This run uses the IHP SG13G2 PDK with a modified .lib file. The gates' delay, capacitance and power values were changed, so the results differ from those of the original IHP SG13G2. The other PDK files (.lef, .gds, wire RC) are unchanged.

[src/rtl/pos_cell_reader_pkg.sv]
// Shared MD cell-memory definitions: controller states and the read latency
// of the cell memory, used by both the cell reader and the cell writer.
package pos_cell_reader_pkg;

    localparam int RD_LAT = 2;

    typedef enum logic [2:0] {
        ST_IDLE,
        ST_RD_CNT,
        ST_WAIT_CNT,
        ST_STREAM,
        ST_DRAIN,
        ST_DONE
    } rd_state_t;

endpackage

[src/rtl/pos_reader_fifo.sv]
// First-word-fall-through output buffer for the cell reader; head is valid
// whenever the buffer is non-empty.
module pos_reader_fifo #(
    parameter int DEPTH = 4,
    parameter int WIDTH = 97
) (
    input  logic                     clk,
    input  logic                     rst,
    input  logic                     push,
    input  logic [WIDTH-1:0]         push_data,
    input  logic                     pop,
    output logic [WIDTH-1:0]         head,
    output logic                     empty,
    output logic [$clog2(DEPTH):0]   count
);
    localparam int AW = $clog2(DEPTH);

    logic [WIDTH-1:0] mem [DEPTH];
    logic [AW:0]      wr_ptr, rd_ptr;
    logic             do_push, do_pop;

    assign count   = wr_ptr - rd_ptr;
    assign empty   = (count == '0);
    assign do_pop  = pop && !empty;
    assign do_push = push && ((count != (AW+1)'(DEPTH)) || do_pop);
    assign head    = mem[rd_ptr[AW-1:0]];

    always_ff @(posedge clk or posedge rst) begin
        if (rst) begin
            wr_ptr <= '0;
            rd_ptr <= '0;
        end else begin
            if (do_push) wr_ptr <= wr_ptr + 1'b1;
            if (do_pop)  rd_ptr <= rd_ptr + 1'b1;
        end
    end

    always_ff @(posedge clk) begin
        if (do_push) mem[wr_ptr[AW-1:0]] <= push_data;
    end

endmodule

[src/rtl/pos_cell_reader.sv]
// Streams every particle position of one cell memory out on a ready/valid
// port: reads the count at address 0, then words 1..count with credit flow control.
module pos_cell_reader
    import pos_cell_reader_pkg::*;
#(
    parameter int DATA_WIDTH   = 96,
    parameter int PARTICLE_NUM = 220,
    parameter int ADDR_WIDTH   = 8,
    parameter int FIFO_DEPTH   = 4
) (
    input  logic                  clk,
    input  logic                  rst,
    input  logic                  start,
    output logic                  busy,
    output logic                  done,
    output logic                  cnt_err,
    output logic [ADDR_WIDTH-1:0] particle_count,
    output logic [ADDR_WIDTH-1:0] mem_address,
    output logic                  mem_rden,
    output logic                  mem_wren,
    output logic [DATA_WIDTH-1:0] mem_data,
    input  logic [DATA_WIDTH-1:0] mem_q,
    output logic                  out_valid,
    input  logic                  out_ready,
    output logic [DATA_WIDTH-1:0] out_data,
    output logic                  out_last
);
    localparam int CW = $clog2(FIFO_DEPTH) + 1;
    localparam logic [ADDR_WIDTH-1:0] MAX_CNT = ADDR_WIDTH'(PARTICLE_NUM - 1);

    rd_state_t             state, state_n;
    logic [1:0]            wait_cnt;
    logic [1:0]            inflight;
    logic [RD_LAT-1:0]     vld_pipe, last_pipe;
    logic [ADDR_WIDTH-1:0] rd_ptr, addr_hold, rd_addr, raw_cnt;
    logic                  issue, issue_last, ret, pop, fifo_empty;
    logic                  wait_last, drain_ok, can_issue;
    logic [CW-1:0]         fifo_cnt;
    logic [CW:0]           credit_used;
    logic [DATA_WIDTH:0]   head;

    assign mem_wren    = 1'b0;
    assign mem_data    = '0;
    assign mem_address = rd_addr;
    assign busy        = (state != ST_IDLE);
    assign done        = (state == ST_DONE);

    assign raw_cnt     = mem_q[ADDR_WIDTH-1:0];
    assign wait_last   = (wait_cnt == 2'(RD_LAT - 1));
    assign ret         = vld_pipe[RD_LAT-1];
    assign issue_last  = (rd_ptr == particle_count);

    // Reads in flight plus buffered words may never exceed the buffer depth,
    // so every returning word has a slot waiting for it.
    assign credit_used = {1'b0, fifo_cnt} + {{(CW-1){1'b0}}, inflight};
    assign can_issue   = (credit_used < (CW+1)'(FIFO_DEPTH));

    assign out_valid   = !fifo_empty;
    assign pop         = out_valid && out_ready;
    assign out_data    = head[DATA_WIDTH-1:0];
    assign out_last    = !fifo_empty && head[DATA_WIDTH];

    // Leave DRAIN in the same cycle the final word is taken, so done follows it directly.
    assign drain_ok    = (inflight == 2'd0) &&
                         (fifo_empty || (fifo_cnt == CW'(1) && pop));

    always_comb begin
        state_n  = state;
        mem_rden = 1'b0;
        rd_addr  = addr_hold;
        issue    = 1'b0;
        case (state)
            ST_IDLE:     if (start) state_n = ST_RD_CNT;
            ST_RD_CNT: begin
                mem_rden = 1'b1;
                rd_addr  = '0;
                state_n  = ST_WAIT_CNT;
            end
            ST_WAIT_CNT: if (wait_last) state_n = (raw_cnt == '0) ? ST_DONE : ST_STREAM;
            ST_STREAM: begin
                if (can_issue) begin
                    issue    = 1'b1;
                    mem_rden = 1'b1;
                    rd_addr  = rd_ptr;
                    if (issue_last) state_n = ST_DRAIN;
                end
            end
            ST_DRAIN:    if (drain_ok) state_n = ST_DONE;
            ST_DONE:     state_n = ST_IDLE;
            default:     state_n = ST_IDLE;
        endcase
    end

    always_ff @(posedge clk or posedge rst) begin
        if (rst) begin
            state          <= ST_IDLE;
            wait_cnt       <= '0;
            inflight       <= '0;
            vld_pipe       <= '0;
            last_pipe      <= '0;
            rd_ptr         <= '0;
            addr_hold      <= '0;
            particle_count <= '0;
            cnt_err        <= 1'b0;
        end else begin
            state     <= state_n;
            addr_hold <= rd_addr;
            vld_pipe  <= {vld_pipe[RD_LAT-2:0], issue};
            last_pipe <= {last_pipe[RD_LAT-2:0], issue && issue_last};
            inflight  <= inflight + {1'b0, issue} - {1'b0, ret};

            if (state == ST_IDLE && start) cnt_err <= 1'b0;

            if (state == ST_RD_CNT)        wait_cnt <= '0;
            else if (state == ST_WAIT_CNT) wait_cnt <= wait_cnt + 2'd1;

            if (state == ST_WAIT_CNT && wait_last) begin
                particle_count <= (raw_cnt > MAX_CNT) ? MAX_CNT : raw_cnt;
                cnt_err        <= (raw_cnt > MAX_CNT);
                rd_ptr         <= ADDR_WIDTH'(1);
            end else if (issue) begin
                rd_ptr <= rd_ptr + 1'b1;
            end
        end
    end

    pos_reader_fifo #(
        .DEPTH (FIFO_DEPTH),
        .WIDTH (DATA_WIDTH + 1)
    ) u_fifo (
        .clk       (clk),
        .rst       (rst),
        .push      (ret),
        .push_data ({last_pipe[RD_LAT-1], mem_q}),
        .pop       (pop),
        .head      (head),
        .empty     (fifo_empty),
        .count     (fifo_cnt)
    );

endmodule

[config.mk]
export PLATFORM = ihp-sg13g2
export DESIGN_NAME = pos_cell_reader
export DESIGN_NICKNAME = d
export VERILOG_FILES = /design/src/rtl/pos_cell_reader_pkg.sv /design/src/rtl/pos_reader_fifo.sv /design/src/rtl/pos_cell_reader.sv
export SDC_FILE = /design/constraint.sdc
export NUM_CORES = 1
export LEC_CHECK = 0
export ABC_CLOCK_PERIOD_IN_PS = 1900
export BUFFER_PORTS_ARGS = -buffer_cell sg13g2_buf_2
export CAP_MARGIN = 20
export CORE_UTILIZATION = 35
export CTS_CLUSTER_SIZE = 8
export DETAILED_ROUTE_END_ITERATION = 8
export LIB_FILES = /design/modified/sg13g2_stdcell_typ_1p20V_25C.lib
export RECOVER_POWER = 25
export SLEW_MARGIN = 10
export SYNTH_ARGS = -nofsm -noshare
export SYNTH_HDL_FRONTEND = slang
export SYNTH_SLANG_ARGS = --single-unit
[constraint.sdc]
create_clock -name clk -period 1.9 [get_ports clk]
set_input_delay 0.19 -clock clk [delete_from_list [all_inputs] [get_ports clk]]
set_output_delay 0.19 -clock clk [all_outputs]
set_load 0.01 [all_outputs]
[ihp-sg13g2_excerpts/config.mk]
# From ihp-sg13g2/config.mk (excerpt)
# A value set with ?= is a default, which the design's own settings replace.
export DONT_USE_CELLS += \
sg13g2_lgcp_1 \
sg13g2_sighold \
sg13g2_slgcp_1 \
sg13g2_dfrbp_2
export IO_PLACER_V ?= Metal2
export IO_PLACER_H ?= Metal3
export CORE_MARGIN ?= 17.5
export PLACE_DENSITY ?= 0.65
export MIN_ROUTING_LAYER    ?= Metal2
export MAX_ROUTING_LAYER    ?= Metal5
[ihp-sg13g2_excerpts/tech.lef]
# From ihp-sg13g2/lef/sg13g2_tech.lef (excerpt)
LAYER Metal1
  TYPE ROUTING ;
  DIRECTION HORIZONTAL ;
  PITCH 0.42 ;
  WIDTH 0.16 ;
END Metal1
LAYER Metal2
  TYPE ROUTING ;
  DIRECTION VERTICAL ;
  PITCH 0.48 ;
  WIDTH 0.20 ;
END Metal2
LAYER Metal3
  TYPE ROUTING ;
  DIRECTION HORIZONTAL ;
  PITCH 0.42 ;
  WIDTH 0.20 ;
END Metal3
LAYER Metal4
  TYPE ROUTING ;
  DIRECTION VERTICAL ;
  PITCH 0.48 ;
  WIDTH 0.20 ;
END Metal4
LAYER Metal5
  TYPE ROUTING ;
  DIRECTION HORIZONTAL ;
  PITCH 0.42 ;
  WIDTH 0.20 ;
END Metal5
# From ihp-sg13g2/lef/sg13g2_stdcell.lef (excerpt)
SITE CoreSite
  CLASS CORE ;
  SIZE 0.48 BY 3.78 ;
END CoreSite
[ihp-sg13g2_excerpts/setRC.tcl]
# From ihp-sg13g2/setRC.tcl (excerpt)
# kohm/um and pF/um, for estimates until the routed wires are extracted.
set_layer_rc -layer Metal2 -resistance 2.53519E-03 -capacitance 1.69121E-04
set_layer_rc -layer Metal3 -resistance 1.54329E-03 -capacitance 1.82832E-04
set_layer_rc -layer Metal4 -resistance 6.31424E-04 -capacitance 1.66454E-04
set_layer_rc -layer Metal5 -resistance 6.84051E-04 -capacitance 8.57431E-05
set_wire_rc -signal -resistance 2.07259E-03 -capacitance 1.73072E-04
set_wire_rc -clock -resistance 2.48603E-03 -capacitance 1.44812E-04
[ihp-sg13g2_excerpts/modified/cells.lib]
/* Modified .lib (not the original IHP SG13G2 values) */
/* An excerpt, not the whole library; the values are the modified ones that the flow read. It holds,
   for a selection of cell families, the type with the most instances after synthesis of run 1. It
   also covers part of the worst setup path after layout of run 1. Some of that path's arcs have
   their delay table, with only the index points near the path's slews and loads. Where several
   tables fit an arc's edges, the slowest sets its delay; tables that set no delay on this path are
   left out. Further tables are examples, with their first few index points only. Other cells,
   attributes and tables are omitted. */
/* /design/modified/sg13g2_stdcell_typ_1p20V_25C.lib (modified) */
library (sg13g2_stdcell_typ_1p20V_25C) {
  delay_model : table_lookup;
  capacitive_load_unit (1,pf);
  leakage_power_unit : "1pW";
  time_unit : "1ns";
  voltage_unit : "1V";
  nom_voltage : 1.2;
  power_lut_template (POWER_7x7ds1) {
    variable_1 : input_transition_time;
    variable_2 : total_output_net_capacitance;
  }
  lu_table_template (TIMING_DELAY_7x7ds1) {
    variable_1 : input_net_transition;
    variable_2 : total_output_net_capacitance;
  }
  power_lut_template (passive_POWER_7x1ds1) {
    variable_1 : input_transition_time;
  }
  cell (sg13g2_a21oi_1) {
    area : 9.072;
    cell_leakage_power : 89.2921;
    pin (Y) {
      direction : "output";
      function : "!((A1*A2)+B1)";
      timing () {
        related_pin : "A1";
        timing_sense : negative_unate;
        timing_type : combinational;
        cell_rise (TIMING_DELAY_7x7ds1) {
          index_1 ("0.0186, 0.0966, 0.174");
          index_2 ("0.001, 0.0234, 0.039");
          values ( \
            "0.0333062, 0.126879, 0.190803", \
            "0.0515799, 0.149925, 0.214149", \
            "0.061583, 0.169301, 0.234343" \
          );
        }
      }
    }
    pin (A1) {
      direction : "input";
      capacitance : 0.00271253;
    }
    pin (A2) {
      direction : "input";
      capacitance : 0.00274454;
    }
    pin (B1) {
      direction : "input";
      capacitance : 0.00259046;
    }
  }
  cell (sg13g2_and2_1) {
    area : 9.072;
    cell_leakage_power : 71.5572;
    pin (X) {
      direction : "output";
      function : "(A*B)";
      timing () {
        related_pin : "A";
        timing_sense : positive_unate;
        timing_type : combinational;
        cell_rise (TIMING_DELAY_7x7ds1) {
          index_1 ("0.0186, 0.0966");
          index_2 ("0.001, 0.0234, 0.039");
          values ( \
            "0.0576788, 0.117521, 0.155543", \
            "0.0856839, 0.146373, 0.184329" \
          );
        }
      }
    }
    pin (A) {
      direction : "input";
      capacitance : 0.00251713;
    }
    pin (B) {
      direction : "input";
      capacitance : 0.00251076;
    }
  }
  cell (sg13g2_buf_1) {
    area : 7.2576;
    cell_leakage_power : 57.3648;
    pin (X) {
      direction : "output";
      function : "A";
      timing () {
        related_pin : "A";
        timing_sense : positive_unate;
        timing_type : combinational;
        cell_rise (TIMING_DELAY_7x7ds1) {
          index_1 ("0.0186, 0.0966, 0.174, 0.3294");
          index_2 ("0.039, 0.0648, 0.108");
          values ( \
            "0.104868, 0.152341, 0.23164", \
            "0.127298, 0.174695, 0.254116", \
            "0.141466, 0.188944, 0.268258", \
            "0.162483, 0.209746, 0.288967" \
          );
        }
      }
      internal_power () {
        related_pin : "A";
        rise_power (POWER_7x7ds1) {
          index_1 ("0.0186, 0.0966, 0.174");
          index_2 ("0.001, 0.0234");
          values ( \
            "0.00708588, 0.00759428", \
            "0.00674938, 0.0071661", \
            "0.00679649, 0.00710219" \
          );
        }
      }
    }
    pin (A) {
      direction : "input";
      capacitance : 0.00149384;
    }
  }
  cell (sg13g2_buf_2) {
    area : 9.072;
    pin (X) {
      direction : "output";
      function : "A";
      timing () {
        related_pin : "A";
        timing_sense : positive_unate;
        timing_type : combinational;
        cell_rise (TIMING_DELAY_7x7ds1) {
          index_1 ("0.0966, 0.174");
          index_2 ("0.0468, 0.078");
          values ( \
            "0.108717, 0.13757", \
            "0.125683, 0.154581" \
          );
        }
        cell_fall (TIMING_DELAY_7x7ds1) {
          index_1 ("0.0186, 0.0966");
          index_2 ("0.001, 0.0468");
          values ( \
            "0.0402915, 0.0808949", \
            "0.0642369, 0.105698" \
          );
        }
      }
    }
    pin (A) {
      direction : "input";
      capacitance : 0.00172871;
    }
  }
  cell (sg13g2_dfrbpq_1) {
    area : 48.9888;
    cell_leakage_power : 245.048;
    pin (Q) {
      direction : "output";
      function : "IQ";
      timing () {
        related_pin : "CLK";
        timing_sense : non_unate;
        timing_type : rising_edge;
        cell_rise (TIMING_DELAY_7x7ds1) {
          index_1 ("0.0186, 0.0966");
          index_2 ("0.0234, 0.039, 0.0648");
          values ( \
            "0.188323, 0.225141, 0.286231", \
            "0.220747, 0.257664, 0.318449" \
          );
        }
      }
    }
    pin (CLK) {
      direction : "input";
      capacitance : 0.00249271;
      internal_power () {
        rise_power (passive_POWER_7x1ds1) {
          index_1 ("0.0186, 0.0966");
          values ( \
            "0.0144713, 0.0139653" \
          );
        }
      }
    }
    pin (D) {
      direction : "input";
      capacitance : 0.00127766;
    }
    pin (RESET_B) {
      direction : "input";
      capacitance : 0.00457799;
    }
    ff (IQ,IQN) {
      clear : "RESET_B'";
      clocked_on : "CLK";
      next_state : "D";
    }
  }
  cell (sg13g2_inv_1) {
    area : 5.4432;
    cell_leakage_power : 37.8019;
    pin (Y) {
      direction : "output";
      function : "!(A)";
      timing () {
        related_pin : "A";
        timing_sense : negative_unate;
        timing_type : combinational;
        cell_rise (TIMING_DELAY_7x7ds1) {
          index_1 ("0.0186, 0.0966, 0.174");
          index_2 ("0.001, 0.0234");
          values ( \
            "0.0178913, 0.0738603", \
            "0.0346551, 0.11082", \
            "0.0430296, 0.140096" \
          );
        }
      }
    }
    pin (A) {
      direction : "input";
      capacitance : 0.00266673;
    }
  }
  cell (sg13g2_mux2_1) {
    area : 18.144;
    cell_leakage_power : 184.754;
    pin (X) {
      direction : "output";
      function : "(!S*A0)+(S*A1)";
      internal_power () {
        related_pin : "S";
        rise_power (POWER_7x7ds1) {
          index_1 ("0.0186, 0.0966");
          index_2 ("0.001, 0.0234");
          values ( \
            "0.00707988, 0.00737675", \
            "0.00700864, 0.00729045" \
          );
        }
      }
    }
    pin (A0) {
      direction : "input";
      capacitance : 0.00272494;
    }
    pin (A1) {
      direction : "input";
      capacitance : 0.00282692;
    }
    pin (S) {
      direction : "input";
      capacitance : 0.0049493;
    }
  }
  cell (sg13g2_mux4_1) {
    area : 38.1024;
    pin (X) {
      direction : "output";
      function : "(A0*(!S0*!S1))+(A1*(S0*!S1))+(A2*(!S0*S1))+(A3*(S0*S1))";
      timing () {
        related_pin : "S0";
        timing_sense : negative_unate;
        timing_type : combinational;
        when : "(A2 * !A3 * S1)";
        cell_fall (TIMING_DELAY_7x7ds1) {
          index_1 ("0.0966, 0.174, 0.3294, 0.6408");
          index_2 ("0.001, 0.0234");
          values ( \
            "0.257871, 0.346754", \
            "0.285654, 0.37444", \
            "0.326533, 0.415109", \
            "0.387606, 0.476477" \
          );
        }
      }
    }
    pin (A0) {
      direction : "input";
      capacitance : 0.00272675;
    }
    pin (A1) {
      direction : "input";
      capacitance : 0.00270455;
    }
    pin (A2) {
      direction : "input";
      capacitance : 0.00272543;
    }
    pin (A3) {
      direction : "input";
      capacitance : 0.00278595;
    }
    pin (S0) {
      direction : "input";
      capacitance : 0.0080838;
    }
    pin (S1) {
      direction : "input";
      capacitance : 0.00491769;
    }
  }
  cell (sg13g2_nand2_1) {
    area : 7.2576;
    cell_leakage_power : 34.9356;
    pin (Y) {
      direction : "output";
      function : "!(A*B)";
      timing () {
        related_pin : "A";
        timing_sense : negative_unate;
        timing_type : combinational;
        cell_rise (TIMING_DELAY_7x7ds1) {
          index_1 ("0.0186, 0.0966");
          index_2 ("0.001, 0.0234");
          values ( \
            "0.0154482, 0.059065", \
            "0.0297198, 0.0880688" \
          );
        }
      }
    }
    pin (A) {
      direction : "input";
      capacitance : 0.00268391;
    }
    pin (B) {
      direction : "input";
      capacitance : 0.00276965;
    }
  }
  cell (sg13g2_nor2_1) {
    area : 7.2576;
    cell_leakage_power : 35.6571;
    pin (Y) {
      direction : "output";
      function : "!(A+B)";
      timing () {
        related_pin : "A";
        timing_sense : negative_unate;
        timing_type : combinational;
        cell_rise (TIMING_DELAY_7x7ds1) {
          index_1 ("0.0186, 0.0966");
          index_2 ("0.001, 0.0234, 0.039");
          values ( \
            "0.0272661, 0.112396, 0.170752", \
            "0.0426469, 0.132626, 0.191179" \
          );
        }
      }
    }
    pin (A) {
      direction : "input";
      capacitance : 0.00246295;
    }
    pin (B) {
      direction : "input";
      capacitance : 0.00236444;
    }
  }
  cell (sg13g2_o21ai_1) {
    area : 9.072;
    cell_leakage_power : 53.1888;
    pin (Y) {
      direction : "output";
      function : "!((A1+A2)*B1)";
      timing () {
        related_pin : "A1";
        timing_sense : negative_unate;
        timing_type : combinational;
        cell_rise (TIMING_DELAY_7x7ds1) {
          index_1 ("0.0186, 0.0966");
          index_2 ("0.001, 0.0234");
          values ( \
            "0.0481259, 0.161011", \
            "0.0686508, 0.184343" \
          );
        }
      }
    }
    pin (A1) {
      direction : "input";
      capacitance : 0.00330412;
    }
    pin (A2) {
      direction : "input";
      capacitance : 0.00327379;
    }
    pin (B1) {
      direction : "input";
      capacitance : 0.00314544;
    }
  }
  cell (sg13g2_or3_1) {
    area : 12.7008;
    cell_leakage_power : 103.635;
    pin (X) {
      direction : "output";
      function : "(A+B+C)";
      timing () {
        related_pin : "A";
        timing_sense : positive_unate;
        timing_type : combinational;
        cell_rise (TIMING_DELAY_7x7ds1) {
          index_1 ("0.0186, 0.0966");
          index_2 ("0.001, 0.0234");
          values ( \
            "0.0677842, 0.138807", \
            "0.110714, 0.182151" \
          );
        }
      }
    }
    pin (A) {
      direction : "input";
      capacitance : 0.00215321;
    }
    pin (B) {
      direction : "input";
      capacitance : 0.00209793;
    }
    pin (C) {
      direction : "input";
      capacitance : 0.00199456;
    }
  }
  cell (sg13g2_tiehi) {
    area : 7.2576;
    cell_leakage_power : 33.6783;
    pin (L_HI) {
      direction : "output";
      function : "1";
    }
  }
  cell (sg13g2_xor2_1) {
    area : 14.5152;
    cell_leakage_power : 140.461;
    pin (X) {
      direction : "output";
      function : "(A^B)";
      timing () {
        related_pin : "A";
        timing_sense : non_unate;
        timing_type : combinational;
        cell_rise (TIMING_DELAY_7x7ds1) {
          index_1 ("0.0186, 0.0966");
          index_2 ("0.001, 0.0234, 0.039");
          values ( \
            "0.0569644, 0.184947, 0.272602", \
            "0.0847194, 0.217054, 0.304994" \
          );
        }
      }
    }
    pin (A) {
      direction : "input";
      capacitance : 0.00482603;
    }
    pin (B) {
      direction : "input";
      capacitance : 0.00431391;
    }
  }
}
The following results are with the modified .lib, not the original.
* Use of the excerpt's cells after synthesis of run 1
** Cells by type
- dfrbpq_1 :: count 430, area of all instances 21065.2 µm²
- mux2_1 :: count 391, area of all instances 7094.3 µm²
- buf_1 :: count 239, area of all instances 1734.6 µm²
- mux4_1 :: count 97, area of all instances 3695.9 µm²
- o21ai_1 :: count 35, area of all instances 317.5 µm²
- inv_1 :: count 22, area of all instances 119.8 µm²
- nand2_1 :: count 15, area of all instances 108.9 µm²
- a21oi_1 :: count 14, area of all instances 127.0 µm²
- xor2_1 :: count 12, area of all instances 174.2 µm²
- nor2_1 :: count 10, area of all instances 72.6 µm²
- or3_1 :: count 6, area of all instances 76.2 µm²
- and2_1 :: count 3, area of all instances 27.2 µm²
- buf_2 :: count 3, area of all instances 27.2 µm²
- tiehi :: count 1, area of all instances 7.3 µm²
- types not in the excerpt (18) :: count 111, area of all instances 1966.8 µm²
- all cells :: count 1389, area of all instances 36614.6 µm²

* Slew, load and delay along the final worst setup path of run 1
Extracted parasitics: loads include the wires, and delays are computed at the effective capacitance, not at the whole load.
** Launch
- Path kind :: flip-flop to output port
- Launch clock arrival :: 0.1606 ns
** Arc by arc
- dfrbpq_1 :: arc CLK->Q, edges rise->rise, wire delay to the input 0.0000 ns, slew at the input 0.0159 ns, load capacitance 0.0380 pF, arc delay 0.2215 ns
- buf_2 :: arc A->X, edges rise->rise, wire delay to the input 0.0004 ns, slew at the input 0.1354 ns, load capacitance 0.0639 pF, arc delay 0.1314 ns
- buf_1 :: arc A->X, edges rise->rise, wire delay to the input 0.0016 ns, slew at the input 0.0906 ns, load capacitance 0.0555 pF, arc delay 0.1550 ns
- buf_1 :: arc A->X, edges rise->rise, wire delay to the input 0.0018 ns, slew at the input 0.1522 ns, load capacitance 0.0901 pF, arc delay 0.2306 ns
- buf_1 :: arc A->X, edges rise->rise, wire delay to the input 0.0018 ns, slew at the input 0.2439 ns, load capacitance 0.0962 pF, arc delay 0.2546 ns
- mux4_1 :: arc S0->X, edges rise->fall, wire delay to the input 0.0004 ns, slew at the input 0.2601 ns, load capacitance 0.0076 pF, arc delay 0.3345 ns
- buf_2 :: arc A->X, edges fall->fall, wire delay to the input 0.0001 ns, slew at the input 0.0599 ns, load capacitance 0.0134 pF, arc delay 0.0640 ns
** At the end point
- Arrival :: 1.5584 ns
- Required time :: 1.7100 ns
- Slack :: 0.1516 ns

The following results are with the modified .lib, not the original.
==> summary.md, run 1 <==
| Metric | Value |
|---|---|
| Final RePlAce weighted congestion | 0.520 |
| Gates resized, CTS repair | 0 |
| Final Routed Wirelength | 67.7 mm |
| Global-route wire length before repair | 98.9 mm |
| Leakage power | 2370 nW |
| Number of buffer and inverter stages on the critical path | 5 |
| Crit share post-route | 92.0% |
| Type of the setup path with the least slack | register to output pin |
| Sequential cell area in the final layout | 0.0211 mm2 |
| Largest net degree at the start of global routing | 9 |
| Fillcell total | 5980 |
| Number of antenna violations at the first check in global routing | 0 |
| Number of buffers added by the clock tree synthesis step | 63 |
| CP max-delay cell | sg13g2_mux4_1 |
| Maximum frequency from static timing analysis | 572 MHz |
| NetSw | 0.00717 W |
| Power Density | 954 mW/mm2 |
| Worst-skew pair later-pin latency | 160 ps |
| Number of input and output port buffers inserted | 217 |
| Sw Share | 17.5% |
| Max-fanout violation count | 0 |
| Congestion Overflow GR | 0 |
| Arrival time at the worst endpoint | 1560 ps |
| Die span in y | 358 um |
| Part of the total power dissipated in combinational logic | 20.7% |
| Final routed wire length divided by cell count | 34.0 um |
| Critical path required time | 1710 ps |
| Slew Limit Headroom | 85.4% |
| Worst path top cell family by delay | buffers and inverters |
| DRC violations left | 0 |
| Clock network power share | 20.7% |
| Layout Utilization | 41.3% |
| Clock Root Buffer | sg13g2_buf_16 |
| Ant diodes | 0 |
| H-tree level count | 3 |
| Startpoint of the most critical hold path | vld_pipe[0] |
| Fraction of the yosys area taken by sequential cells | 57.5% |
| Clock transition at path regs | 20 ps |
| Worst-Margin Slew | 365 ps |
| Category of the worst setup path capture point | output pin |
| Delay of the slowest cell on the worst path | 330 ps |
| Synth Instances | 1389 |
| Area of the multi-input gates | 0.0124 mm2 |
| Final Hold Fails | 0 |
| Max-cap viol count | 0 |
| Per-instance average area after synthesis | 26.4 um2 |
| CP most frequent cell | sg13g2_buf_1 |
| Cell-internal power | 0.0337 W |
| Antenna Violating Nets Remaining | 0 |
| Area delta synth->final | 17.1% |
| Placed wire-length estimate | 51.8 mm |
| Area of the die | 0.128 mm2 |
| NumNets Final | 2089 |
| Core footprint | 0.104 mm2 |
| Setup violation total in the final timing report | 0 |
| Critical path fanouts, max | 8 |
| Register bit total from synthesis | 430 |
| Startpoint Class | register |
| Crit path from | u_fifo.rd_ptr[0] |
| Peak supply drop | 10.2 mV |
| Mean number of vias per cell | 5.54 |
| Number of hold-repair buffers added at the cts stage | 0 |
| Synth warnings | 1 |
| All-Layer GR Usage | 6.74% |
| N_taps | 0 |
| TritonCTS clock tree | built |
| Number of global-route vias before repair | 12688 |
| Sum of negative setup slack | 0 ps |
| Total power | 0.0409 W |
| Layout cell share with drive strength beyond 1 | 13.3% |
| Max-slew violations | 0 |
| Clk_skew | 5.76 ps |
| Run status | completed |
| Final worst path period need | 1750 ps |
| Initial standard-cell utilization of the core | 35.3% |
| Area of the mapped netlist | 0.0366 mm2 |
| Startpoint of the most critical register-to-register path | u_fifo.rd_ptr[1] |
| Maximum number of buffers from clock root to sink | 3 |
| Detailed Route Iter0 Violations | 335 |
| Cells along the critical path | buf_2 > buf_1 > buf_1 > buf_1 > mux4_1 > buf_2 |
| Setup repair after global routing missed its margin | no |
| Total I/O pin count | 315 |
| Part of the total power dissipated in sequential elements | 58.6% |
| Total number of vias | 11022 |
| Number of rows created at floorplan | 85 |
| Clock Sink Count | 430 |
| Die boundary width | 358 um |
| First-pass DRT Iterations | 4 |
| Number of buffers added for setup after CTS | 0 |
| Count of different cell masters after synthesis | 32 |
| HP Class | register to register |
==> registers in the layout (all words and copies together), names as in the netlist <==
signal	flops
addr_hold	8
cnt_err	1
inflight	2
last_pipe	2
particle_count	8
rd_ptr	8
state	3
u_fifo.mem	388
u_fifo.rd_ptr	3
u_fifo.wr_ptr	3
vld_pipe	2
wait_cnt	2
==> metal layers <==
layer / GRT usage (%) / routed length (um)
Metal2: 13.7 / 31200
Metal3: 13.2 / 36100
Metal4: 0 / 415
Metal5: 0 / 0
==> cell families after synthesis <==
group,Yosys count,share of synthesized area (%)
XOR/XNOR,23,0.912
AND/OR/NAND/NOR,84,2.11
other,2,0.0396
buffers and inverters,310,8.60
multiplexers,488,29.5
flip-flops,430,57.5
AO/OA/AOI/OAI,52,1.33
==> power by group through the flow <==
stage / Clock (W) / Sequential (W) / Combinational, W
floorplan: 0 / 0.0235 / 0.00622
finish: 0.00848 / 0.0240 / 0.00846
detailed placement: 0 / 0.0241 / 0.00863
global placement: 0 / 0.0240 / 0.00854
global route: 0.00895 / 0.0243 / 0.00920
CTS: 0.00861 / 0.0240 / 0.00871
==> synth_stat cells <==
cell             count  area, um2
sg13g2_o21ai_1      35        318
sg13g2_nand2b_2      1       14.5
sg13g2_buf_16       13        590
sg13g2_buf_2         3       27.2
sg13g2_buf_8        22        519
sg13g2_tiehi         1       7.26
sg13g2_or2_1         2       18.1
sg13g2_mux2_1      391       7090
sg13g2_xnor2_1      11        160
sg13g2_nand3_1      14        127
sg13g2_xor2_1       12        174
sg13g2_and4_1        1       14.5
sg13g2_buf_1       239       1730
sg13g2_inv_1        22        120
sg13g2_nor3_1        7       63.5
sg13g2_nand2_1      15        109
sg13g2_nor2_1       10       72.6
sg13g2_tielo         1       7.26
sg13g2_a21oi_2       1       14.5
sg13g2_dfrbpq_1    430      21100
sg13g2_or3_1         6       76.2
sg13g2_nor2b_1       4       36.3
sg13g2_a21oi_1      14        127
sg13g2_a221oi_1      2       29.0
sg13g2_nand3b_1      1       12.7
sg13g2_nor4_1        4       43.5
sg13g2_nand2b_1     10       90.7
sg13g2_and2_1        3       27.2
sg13g2_nand4_1       5       54.4
sg13g2_mux4_1       97       3700
sg13g2_and3_1        1       12.7
sg13g2_buf_4        11        160
==> cell usage in the layout, fill, tap and decap left out, types with 15 or more instances in the layout <==
cell type        synthesis  routed
sg13g2_dfrbpq_1        430     430
sg13g2_tiehi             1     388
sg13g2_buf_2             3     197
sg13g2_inv_1            22      24
sg13g2_mux2_1          391     391
sg13g2_o21ai_1          35      35
sg13g2_tielo             1      97
sg13g2_buf_16           13      65
sg13g2_nand2_1          15      15
sg13g2_buf_1           239     143
sg13g2_mux4_1           97      97
==> area by class of cell <==
cell class	instances	share of cell area [%]
inverter	22	0.279
timing repair buffer	340	6.59
tie	485	8.21
clock inverter	2	0.0254
sequential	430	49.1
multi-input combinational	647	28.9
clock buffer	65	6.88
==> metrics by stage <==
step,worst slack [ps],hold slack (ps),std cells,cell area (um2)
2_1_floorplan,763,155,1872,40100
3_3_place_gp,344,157,1924,40000
3_5_place_dp,307,159,1924,40000
4_1_cts,86.7,149,1991,42900
5_1_grt,28.0,154,1991,42900
6_report,152,162,1991,42900
==> final timing paths <==
path,endpoint,slack (ps),cells past startpoint
hold reg to reg,vld_pipe[1],160,0
min in group asynchronous,last_pipe[0],320,2
max in group asynchronous,particle_count[6],1170,5
setup reg to reg,u_fifo.mem[0][78],340,9
hold / removal,vld_pipe[1],160,0
setup / recovery,out_data[53],150,6
==> worst reg2reg max path, delay by kind of cell (launching register included) <==
family,cells,stage delay (ps)
simple gates,3,410
flops,1,140
compound gates,1,90
xor+xnor,1,200
buf+inv,3,430
mux,1,190
(Power assumes the default switching activity.)
==> inputs of run 2 (changes only) <==
--- a/config.mk
+++ b/config.mk
@@ -8,6 +8,7 @@
 export ABC_CLOCK_PERIOD_IN_PS = 1900
 export BUFFER_PORTS_ARGS = -buffer_cell sg13g2_buf_2
 export CAP_MARGIN = 20
+export CORE_ASPECT_RATIO = 0.8
 export CORE_UTILIZATION = 35
 export CTS_CLUSTER_SIZE = 8
 export DETAILED_ROUTE_END_ITERATION = 8
The following results are with the modified .lib, not the original.
==> summary.md, run 2 (synthesis gave the netlist of run 1 again) <==
| Metric | Value |
|---|---|
| Worst-Margin Slew | 335 ps (-29.7 ps) |
| Sum of negative setup slack | 0 ps (unchanged) |
| Layout Utilization | 41.4% (+0.080 points) |
| Congestion Overflow GR | 0 (unchanged) |
| NetSw | 0.00698 W (-2.7%) |
| Core footprint | 0.104 mm2 (about the same) |
| Max FFs per register | 388 (unchanged) |
| Total I/O pin count | 315 (unchanged) |
| Startpoint of the most critical hold path | vld_pipe[0] |
| Clock transition at path regs | 10 ps (about the same) |
| Endpoint of the lowest-slack register-to-register path | u_fifo.mem[2][60] |
| Worst path top cell family by delay | buffers and inverters |
| CP max-delay cell | sg13g2_dfrbpq_1 |
| Total number of vias | 11049 (+0.24%) |
| Clk_skew | 4.95 ps (-0.811 ps) |
| H-tree level count | 3 (unchanged) |
| N_taps | 0 (unchanged) |
| Final Hold Fails | 0 (unchanged) |
| Cell-internal power | 0.0337 W (about the same) |
| Clock network power share | 20.8% (about the same) |
| First-pass DRT Iterations | 4 (unchanged) |
| Final routed wire length divided by cell count | 32.1 um (-5.5%) |
| Detailed Route Iter0 Violations | 412 (+23%) |
| CP most frequent cell | sg13g2_buf_1 |
| Category of the worst setup path capture point | output pin |
| Global-route wire length before repair | 97.0 mm (-1.9%) |
| Area delta synth->final | 17.2% |
| Max-cap viol count | 0 (unchanged) |
| Worst Hold Path EP | vld_pipe[1] |
| Max-slew violations | 0 (unchanged) |
| Number of global-route vias before repair | 12668 (-0.16%) |
| All-Layer GR Usage | 6.43% (-0.31 points) |
| Number of buffer and inverter stages on the critical path | 6 (+1) |
| Delay of the slowest cell on the worst path | 240 ps (-90 ps) |
| Initial standard-cell utilization of the core | 35.3% (about the same) |
| Worst-skew pair later-pin latency | 160 ps (about the same) |
| Number of hold-repair buffers added at the cts stage | 0 (unchanged) |
| Number of buffers added for setup after CTS | 0 (unchanged) |
| Maximum number of buffers from clock root to sink | 3 (unchanged) |
| Max-fanout violation count | 0 (unchanged) |
| Number of buffers added by the clock tree synthesis step | 63 (unchanged) |
| Final RePlAce weighted congestion | 0.503 (-3.2%) |
| Number of input and output port buffers inserted | 217 (unchanged) |
| Sw Share | 17.1% (-0.39 points) |
| Power Density | 949 mW/mm2 (-0.56%) |
| Total power | 0.0407 W (-0.46%) |
| Critical path required time | 1710 ps (about the same) |
| Final worst path period need | 1670 ps (-80.4 ps) |
| Setup repair after global routing missed its margin | no |
| HP Class | register to register |
| Layout cell share with drive strength beyond 1 | 13.4% (+0.11 points) |
| Clock Sink Count | 430 (unchanged) |
| Die span in y | 324 um (-9.5%) |
| Part of the total power dissipated in sequential elements | 58.9% (+0.3 points) |
| Count of cells along the worst register-to-register path | 10 (+1) |
| TritonCTS clock tree | built |
| NumNets Final | 2096 (+0.34%) |
| Metal2 wire length | 36.5 mm (+17%) |
| Maximum frequency from static timing analysis | 600 MHz (+4.8%) |
| Mean number of vias per cell | 5.53 (about the same) |
| Critical path fanouts, max | 8 (unchanged) |
| Leakage power | 2360 nW (-0.19%) |
| Area of the die | 0.129 mm2 (+0.11%) |
| Die boundary width | 397 um (+11%) |
| Worst-case register-to-register setup slack | 320 ps (-20 ps) |
| Ant diodes | 0 (unchanged) |
| Gates resized, CTS repair | 0 (unchanged) |
| Arrival time at the worst endpoint | 1480 ps (-80 ps) |
| Type of the setup path with the least slack | register to output pin |
| Antenna Violating Nets Remaining | 0 (unchanged) |
| Placed wire-length estimate | 49.5 mm (-4.5%) |
| Number of antenna violations at the first check in global routing | 1 (+1) |
| Final Routed Wirelength | 64.2 mm (-5.2%) |
| Cells along the critical path | buf_1 > buf_1 > buf_1 > buf_1 > buf_1 > mux4_1 > buf_2 |
| Clock Root Buffer | sg13g2_buf_16 |
| Most common cell after layout, fill and taps aside | sg13g2_dfrbpq_1 |
| Number of instances on the worst hold path | 0 (unchanged) |
| Crit share post-route | 87.8% (-4.2 points) |
| Run status | completed |
| Most frequent cells in the layout | sg13g2_dfrbpq_1, sg13g2_mux2_1, sg13g2_tiehi, sg13g2_buf_2, sg13g2_buf_1 |
| Slew Limit Headroom | 86.6% (+1.2 points) |
| Peak supply drop | 14.4 mV (+41%) |
| Startpoint of the most critical register-to-register path | u_fifo.wr_ptr[0] |
| DRC violations left | 0 (unchanged) |
| Highest metal layer used by the detailed router | Metal4 |
| Number of rows created at floorplan | 76 (-11%) |
| Wire length on Metal3 | 27.5 mm (-24%) |
| Startpoint Class | register |
| Part of the total power dissipated in combinational logic | 20.4% (-0.3 points) |
| Setup violation total in the final timing report | 0 (unchanged) |
| Largest net degree at the start of global routing | 9 (unchanged) |
| Metal4 routed WL | 222 um (-47%) |
| Instance count on the critical path | 7 (+1) |
## run 2: changes by cell type in the layout (fill, tap and decap cells not counted)
cell             before  now
sg13g2_a21oi_1       14   15
sg13g2_a21oi_2        1    0
sg13g2_buf_1        143  146
sg13g2_buf_2        197  201
sg13g2_inv_1         24   22
sg13g2_inv_2          0    1
sg13g2_nand2b_1      10   11
sg13g2_nand2b_2       1    0
## run 2: power by group through the flow
stage	Sequential, W	Clock [W]	Combinational, W
after floorplan	0.0235	0	0.00622
after global placement	0.0240	0	0.00842
after detailed placement	0.0241	0	0.00851
after CTS	0.0240	0.00860	0.00858
after global routing	0.0243	0.00894	0.00908
final	0.0240	0.00845	0.00829
## run 2: through the flow
| stage | hold WS, ps | instance area [um2] | instances | setup slack, ps |
|---|---|---|---|---|
| 6_report | 159 | 42900 | 1997 | 232 |
| 4_1_cts | 137 | 43000 | 1997 | 145 |
| 2_1_floorplan | 155 | 40100 | 1872 | 763 |
| 5_1_grt | 153 | 42900 | 1997 | 52.9 |
| 3_5_place_dp | 156 | 40000 | 1931 | 326 |
| 3_3_place_gp | 157 | 40000 | 1931 | 355 |
## run 2: cell type report
type / instances / area (um2)
fill: 5973 / 60800
sequential: 430 / 21100
multi-input combinational: 647 / 12400
tie: 485 / 3520
clock buffer: 65 / 2950
timing repair buffer: 347 / 2880
inverter: 22 / 120
clock inverter: 1 / 7.26
## run 2: metal layers
metal   up-vias  global-route usage (%)
Metal3       55                    10.2
Metal2     5040                    16.0
Metal1     5954                       -
Metal4        0                       0
Metal5        -                       0
## run 2: worst max-delay path by stage
stage,startpoint,end,slack [ps]
after floorplan,u_fifo.rd_ptr[0],out_data[89],760
after global placement,u_fifo.rd_ptr[1],u_fifo.mem[2][64],350
after detailed placement,u_fifo.rd_ptr[1],u_fifo.mem[2][64],330
after global routing,u_fifo.rd_ptr[1],out_data[9],50
final,u_fifo.rd_ptr[1],out_data[59],230
after CTS,u_fifo.rd_ptr[1],out_data[59],150
==> inputs of run 3 (changes only) <==
--- a/config.mk
+++ b/config.mk
@@ -5,14 +5,16 @@
 export SDC_FILE = /design/constraint.sdc
 export NUM_CORES = 1
 export LEC_CHECK = 0
-export ABC_CLOCK_PERIOD_IN_PS = 1900
+export ABC_CLOCK_PERIOD_IN_PS = 1400
 export BUFFER_PORTS_ARGS = -buffer_cell sg13g2_buf_2
 export CAP_MARGIN = 20
 export CORE_ASPECT_RATIO = 0.8
-export CORE_UTILIZATION = 35
+export CORE_UTILIZATION = 52
 export CTS_CLUSTER_SIZE = 8
 export DETAILED_ROUTE_END_ITERATION = 8
+export GPL_ROUTABILITY_DRIVEN = 0
 export LIB_FILES = /design/modified/sg13g2_stdcell_typ_1p20V_25C.lib
+export PLACE_DENSITY = 0.79
 export RECOVER_POWER = 25
 export SLEW_MARGIN = 10
 export SYNTH_ARGS = -nofsm -noshare
==> constraint.sdc (replaced) <==
create_clock -name clk -period 1.4 [get_ports clk]
set_input_delay 0.14 -clock clk [delete_from_list [all_inputs] [get_ports clk]]
set_output_delay 0.14 -clock clk [all_outputs]
set_load 0.01 [all_outputs]
The following results are with the modified .lib, not the original.
==> summary.md, run 3 (synthesis gave the netlist of run 1 again) <==
| Metric | Value |
|---|---|
| Run status | completed |
| Mean number of vias per cell | 5.54 (+0.19%) |
| Setup violation total in the final timing report | 0 (unchanged) |
| Area of the die | 0.0903 mm2 (-30%) |
| Congestion Overflow GR | 0 (unchanged) |
| CP max-delay cell | sg13g2_mux2_1 |
| Total number of vias | 11109 (+0.54%) |
| Total I/O pin count | 315 (unchanged) |
| Max-slew violations | 0 (unchanged) |
| Cells along the critical path | nand2b_2 > a21oi_2 > xor2_1 > o21ai_1 > nor3_1 > buf_1 > buf_2 > mux2_1 |
| Core footprint | 0.0694 mm2 (-33%) |
| Number of input and output port buffers inserted | 217 (unchanged) |
| Layout Cell Area excl Fill | 0.0431 mm2 (+0.33%) |
| All-Layer GR Usage | 8.76% (+2.3 points) |
| Critical path fanouts, max | 8 (unchanged) |
| N_taps | 0 (unchanged) |
| Critical path required time | 1450 ps (-260 ps) |
| HP Class | input pin to register |
| Die boundary width | 332 um (-16%) |
| Final worst path period need | 1330 ps |
| Final Non-Filler Cells | 2004 (+0.35%) |
| Setup repair after global routing missed its margin | yes |
| Max-fanout violation count | 0 (unchanged) |
| Leakage power | 1140 nW (-52%) |
| Startpoint Class | register |
| Final routed wire length divided by cell count | 31.5 um (-2.1%) |
| Worst-skew pair later-pin latency | 160 ps (about the same) |
| Number of antenna violations at the first check in global routing | 0 (-1) |
| Final Routed Wirelength | 63.0 mm (-1.8%) |
| Clock transition at path regs | 20 ps (about the same) |
| Delay of the slowest cell on the worst path | 200 ps (-40 ps) |
| Number of instances on the worst hold path | 3 (+3) |
| Count of cells along the worst register-to-register path | 8 (-2) |
| Layout cell share with drive strength beyond 1 | 15.4% (+2.0 points) |
| First-pass DRT Iterations | 4 (unchanged) |
| Global-route wire length before repair | 93.2 mm (-3.9%) |
| Clock Sink Count | 430 (unchanged) |
| Maximum number of buffers from clock root to sink | 3 (unchanged) |
| Part of the total power dissipated in combinational logic | 20.7% (+0.3 points) |
| TritonCTS clock tree | built |
| Final Hold Fails | 0 (unchanged) |
| Ant diodes | 0 (unchanged) |
| Part of the total power dissipated in sequential elements | 58.8% (about the same) |
| Number of global-route vias before repair | 12533 (-1.1%) |
| Worst Hold Slack | 140 ps (-19.6 ps) |
| Most frequent cells in the layout | sg13g2_dfrbpq_1, sg13g2_mux2_1, sg13g2_tiehi, sg13g2_buf_2, sg13g2_buf_1 |
| Most common cell after layout, fill and taps aside | sg13g2_dfrbpq_1 |
| Area delta synth->final | 17.6% |
| NetSw | 0.00948 W (+36%) |
| Instance count after placement with tap cells included | 1935 (+0.21%) |
| DRC violations left | 0 (unchanged) |
| NumNets Final | 2103 (+0.33%) |
| Sw Share | 17.1% (-0.040 points) |
| Initial standard-cell utilization of the core | 52.8% (+17 points) |
| Number of hold-repair buffers added at the cts stage | 0 (unchanged) |
| Peak supply drop | 29.5 mV (+100%) |
| Sum of negative setup slack | 0 ps (unchanged) |
| Clock network power share | 20.5% (-0.3 points) |
| Antenna Violating Nets Remaining | 0 (unchanged) |
| Max-cap viol count | 0 (unchanged) |
| Die span in y | 272 um (-16%) |
| Worst-Margin Slew | 263 ps (-72.6 ps) |
| Type of the setup path with the least slack | register to register |
| Slew Limit Headroom | 89.5% (+2.9 points) |
| Placed wire-length estimate | 49.1 mm (-0.80%) |
| Detailed Route Iter0 Violations | 408 (-0.97%) |
| Power Density | 1290 mW/mm2 (+36%) |
| Max FFs per register | 388 (unchanged) |
| Arrival time at the worst endpoint | 1380 ps (-100 ps) |
| Clock Root Buffer | sg13g2_buf_16 |
| Number of buffers added by the clock tree synthesis step | 63 (unchanged) |
| Cell-internal power | 0.0460 W (+36%) |
| Placed standard-cell area | 0.0401 mm2 (+0.15%) |
| H-tree level count | 3 (unchanged) |
| Largest net degree at the start of global routing | 9 (unchanged) |
| Number of rows created at floorplan | 62 (-18%) |
| Category of the worst setup path capture point | register |
| Maximum frequency from static timing analysis | 753 MHz |
| Clk_skew | 4.21 ps (-0.740 ps) |
| Crit share post-route | 94.8% |
==> run 3: changes by cell type in the layout (fill, tap and decap cells not counted), sizes merged <==
cell | previous run | this run
buf | 412 | 419
==> run 3: power by group through the flow <==
stage	clock, W	sequential (W)	combinational [W]
after floorplan	0	0.0319	0.00844
after global placement	0	0.0325	0.0113
after detailed placement	0	0.0327	0.0115
after CTS	0.0115	0.0326	0.0116
after global routing	0.0119	0.0330	0.0125
final	0.0114	0.0326	0.0115
==> run 3: final cells by class <==
type | count | area, um2
Sequential cell | 430 | 21100
Timing Repair Buffer | 354 | 3010
Clock buffer | 65 | 2950
Tie cell | 485 | 3520
Multi-Input combinational cell | 647 | 12400
Clock inverter | 1 | 7.26
Fill cell | 3165 | 26400
Inverter | 22 | 120
==> run 3: path summary, 6_finish.rpt <==
| path | slack (ps) | to | from |
|---|---|---|---|
| min in group asynchronous | 280 | inflight[0] | rst |
| worst max-delay path | 70 | u_fifo.mem[2][64] | u_fifo.wr_ptr[0] |
| worst max register to register | 70 | u_fifo.mem[2][64] | u_fifo.wr_ptr[0] |
| max in group asynchronous | 850 | particle_count[7] | rst |
| worst min-delay path | 140 | particle_count[5] | mem_q[5] |
| worst min register to register | 160 | vld_pipe[1] | vld_pipe[0] |
==> run 3: through the flow <==
step | utilization, % | power (W) | setup slack, ps
after global routing | 62.0 | 0.0573 | -13.4
after detailed placement | 57.8 | 0.0442 | 45.7
after global placement | 57.8 | 0.0438 | 136
after CTS | 62.0 | 0.0557 | 4.71
final | 62.0 | 0.0554 | 72.8
after floorplan | - | 0.0404 | 313
==> run 3: critical path: cells and delay by family (launching register included) <==
kind            cells  cell delay, ps
buf+inv             2             330
mux                 1             200
flops               1             190
simple gates        2             180
compound gates      2             180
xor+xnor            1             140
==> run 3: repair_timing <==
action / 4_1_cts / 5_1_grt
pin swaps: 0 / 2
setup endpoints to repair: 19 / 102
gates resized for setup: 4 / 12
setup buffers: 0 / 3
==> run 3: routing by layer <==
| layer | global-route usage (%) | share of wire (%) | up-vias | routed length [um] |
|---|---|---|---|---|
| Metal5 | 0 | 0.0048 | - | 3 |
| Metal1 | - | - | 5964 | - |
| Metal3 | 14.4 | 44 | 128 | 27700 |
| Metal2 | 21.3 | 54 | 5015 | 34300 |
| Metal4 | 0.105 | 1.5 | 2 | 954 |
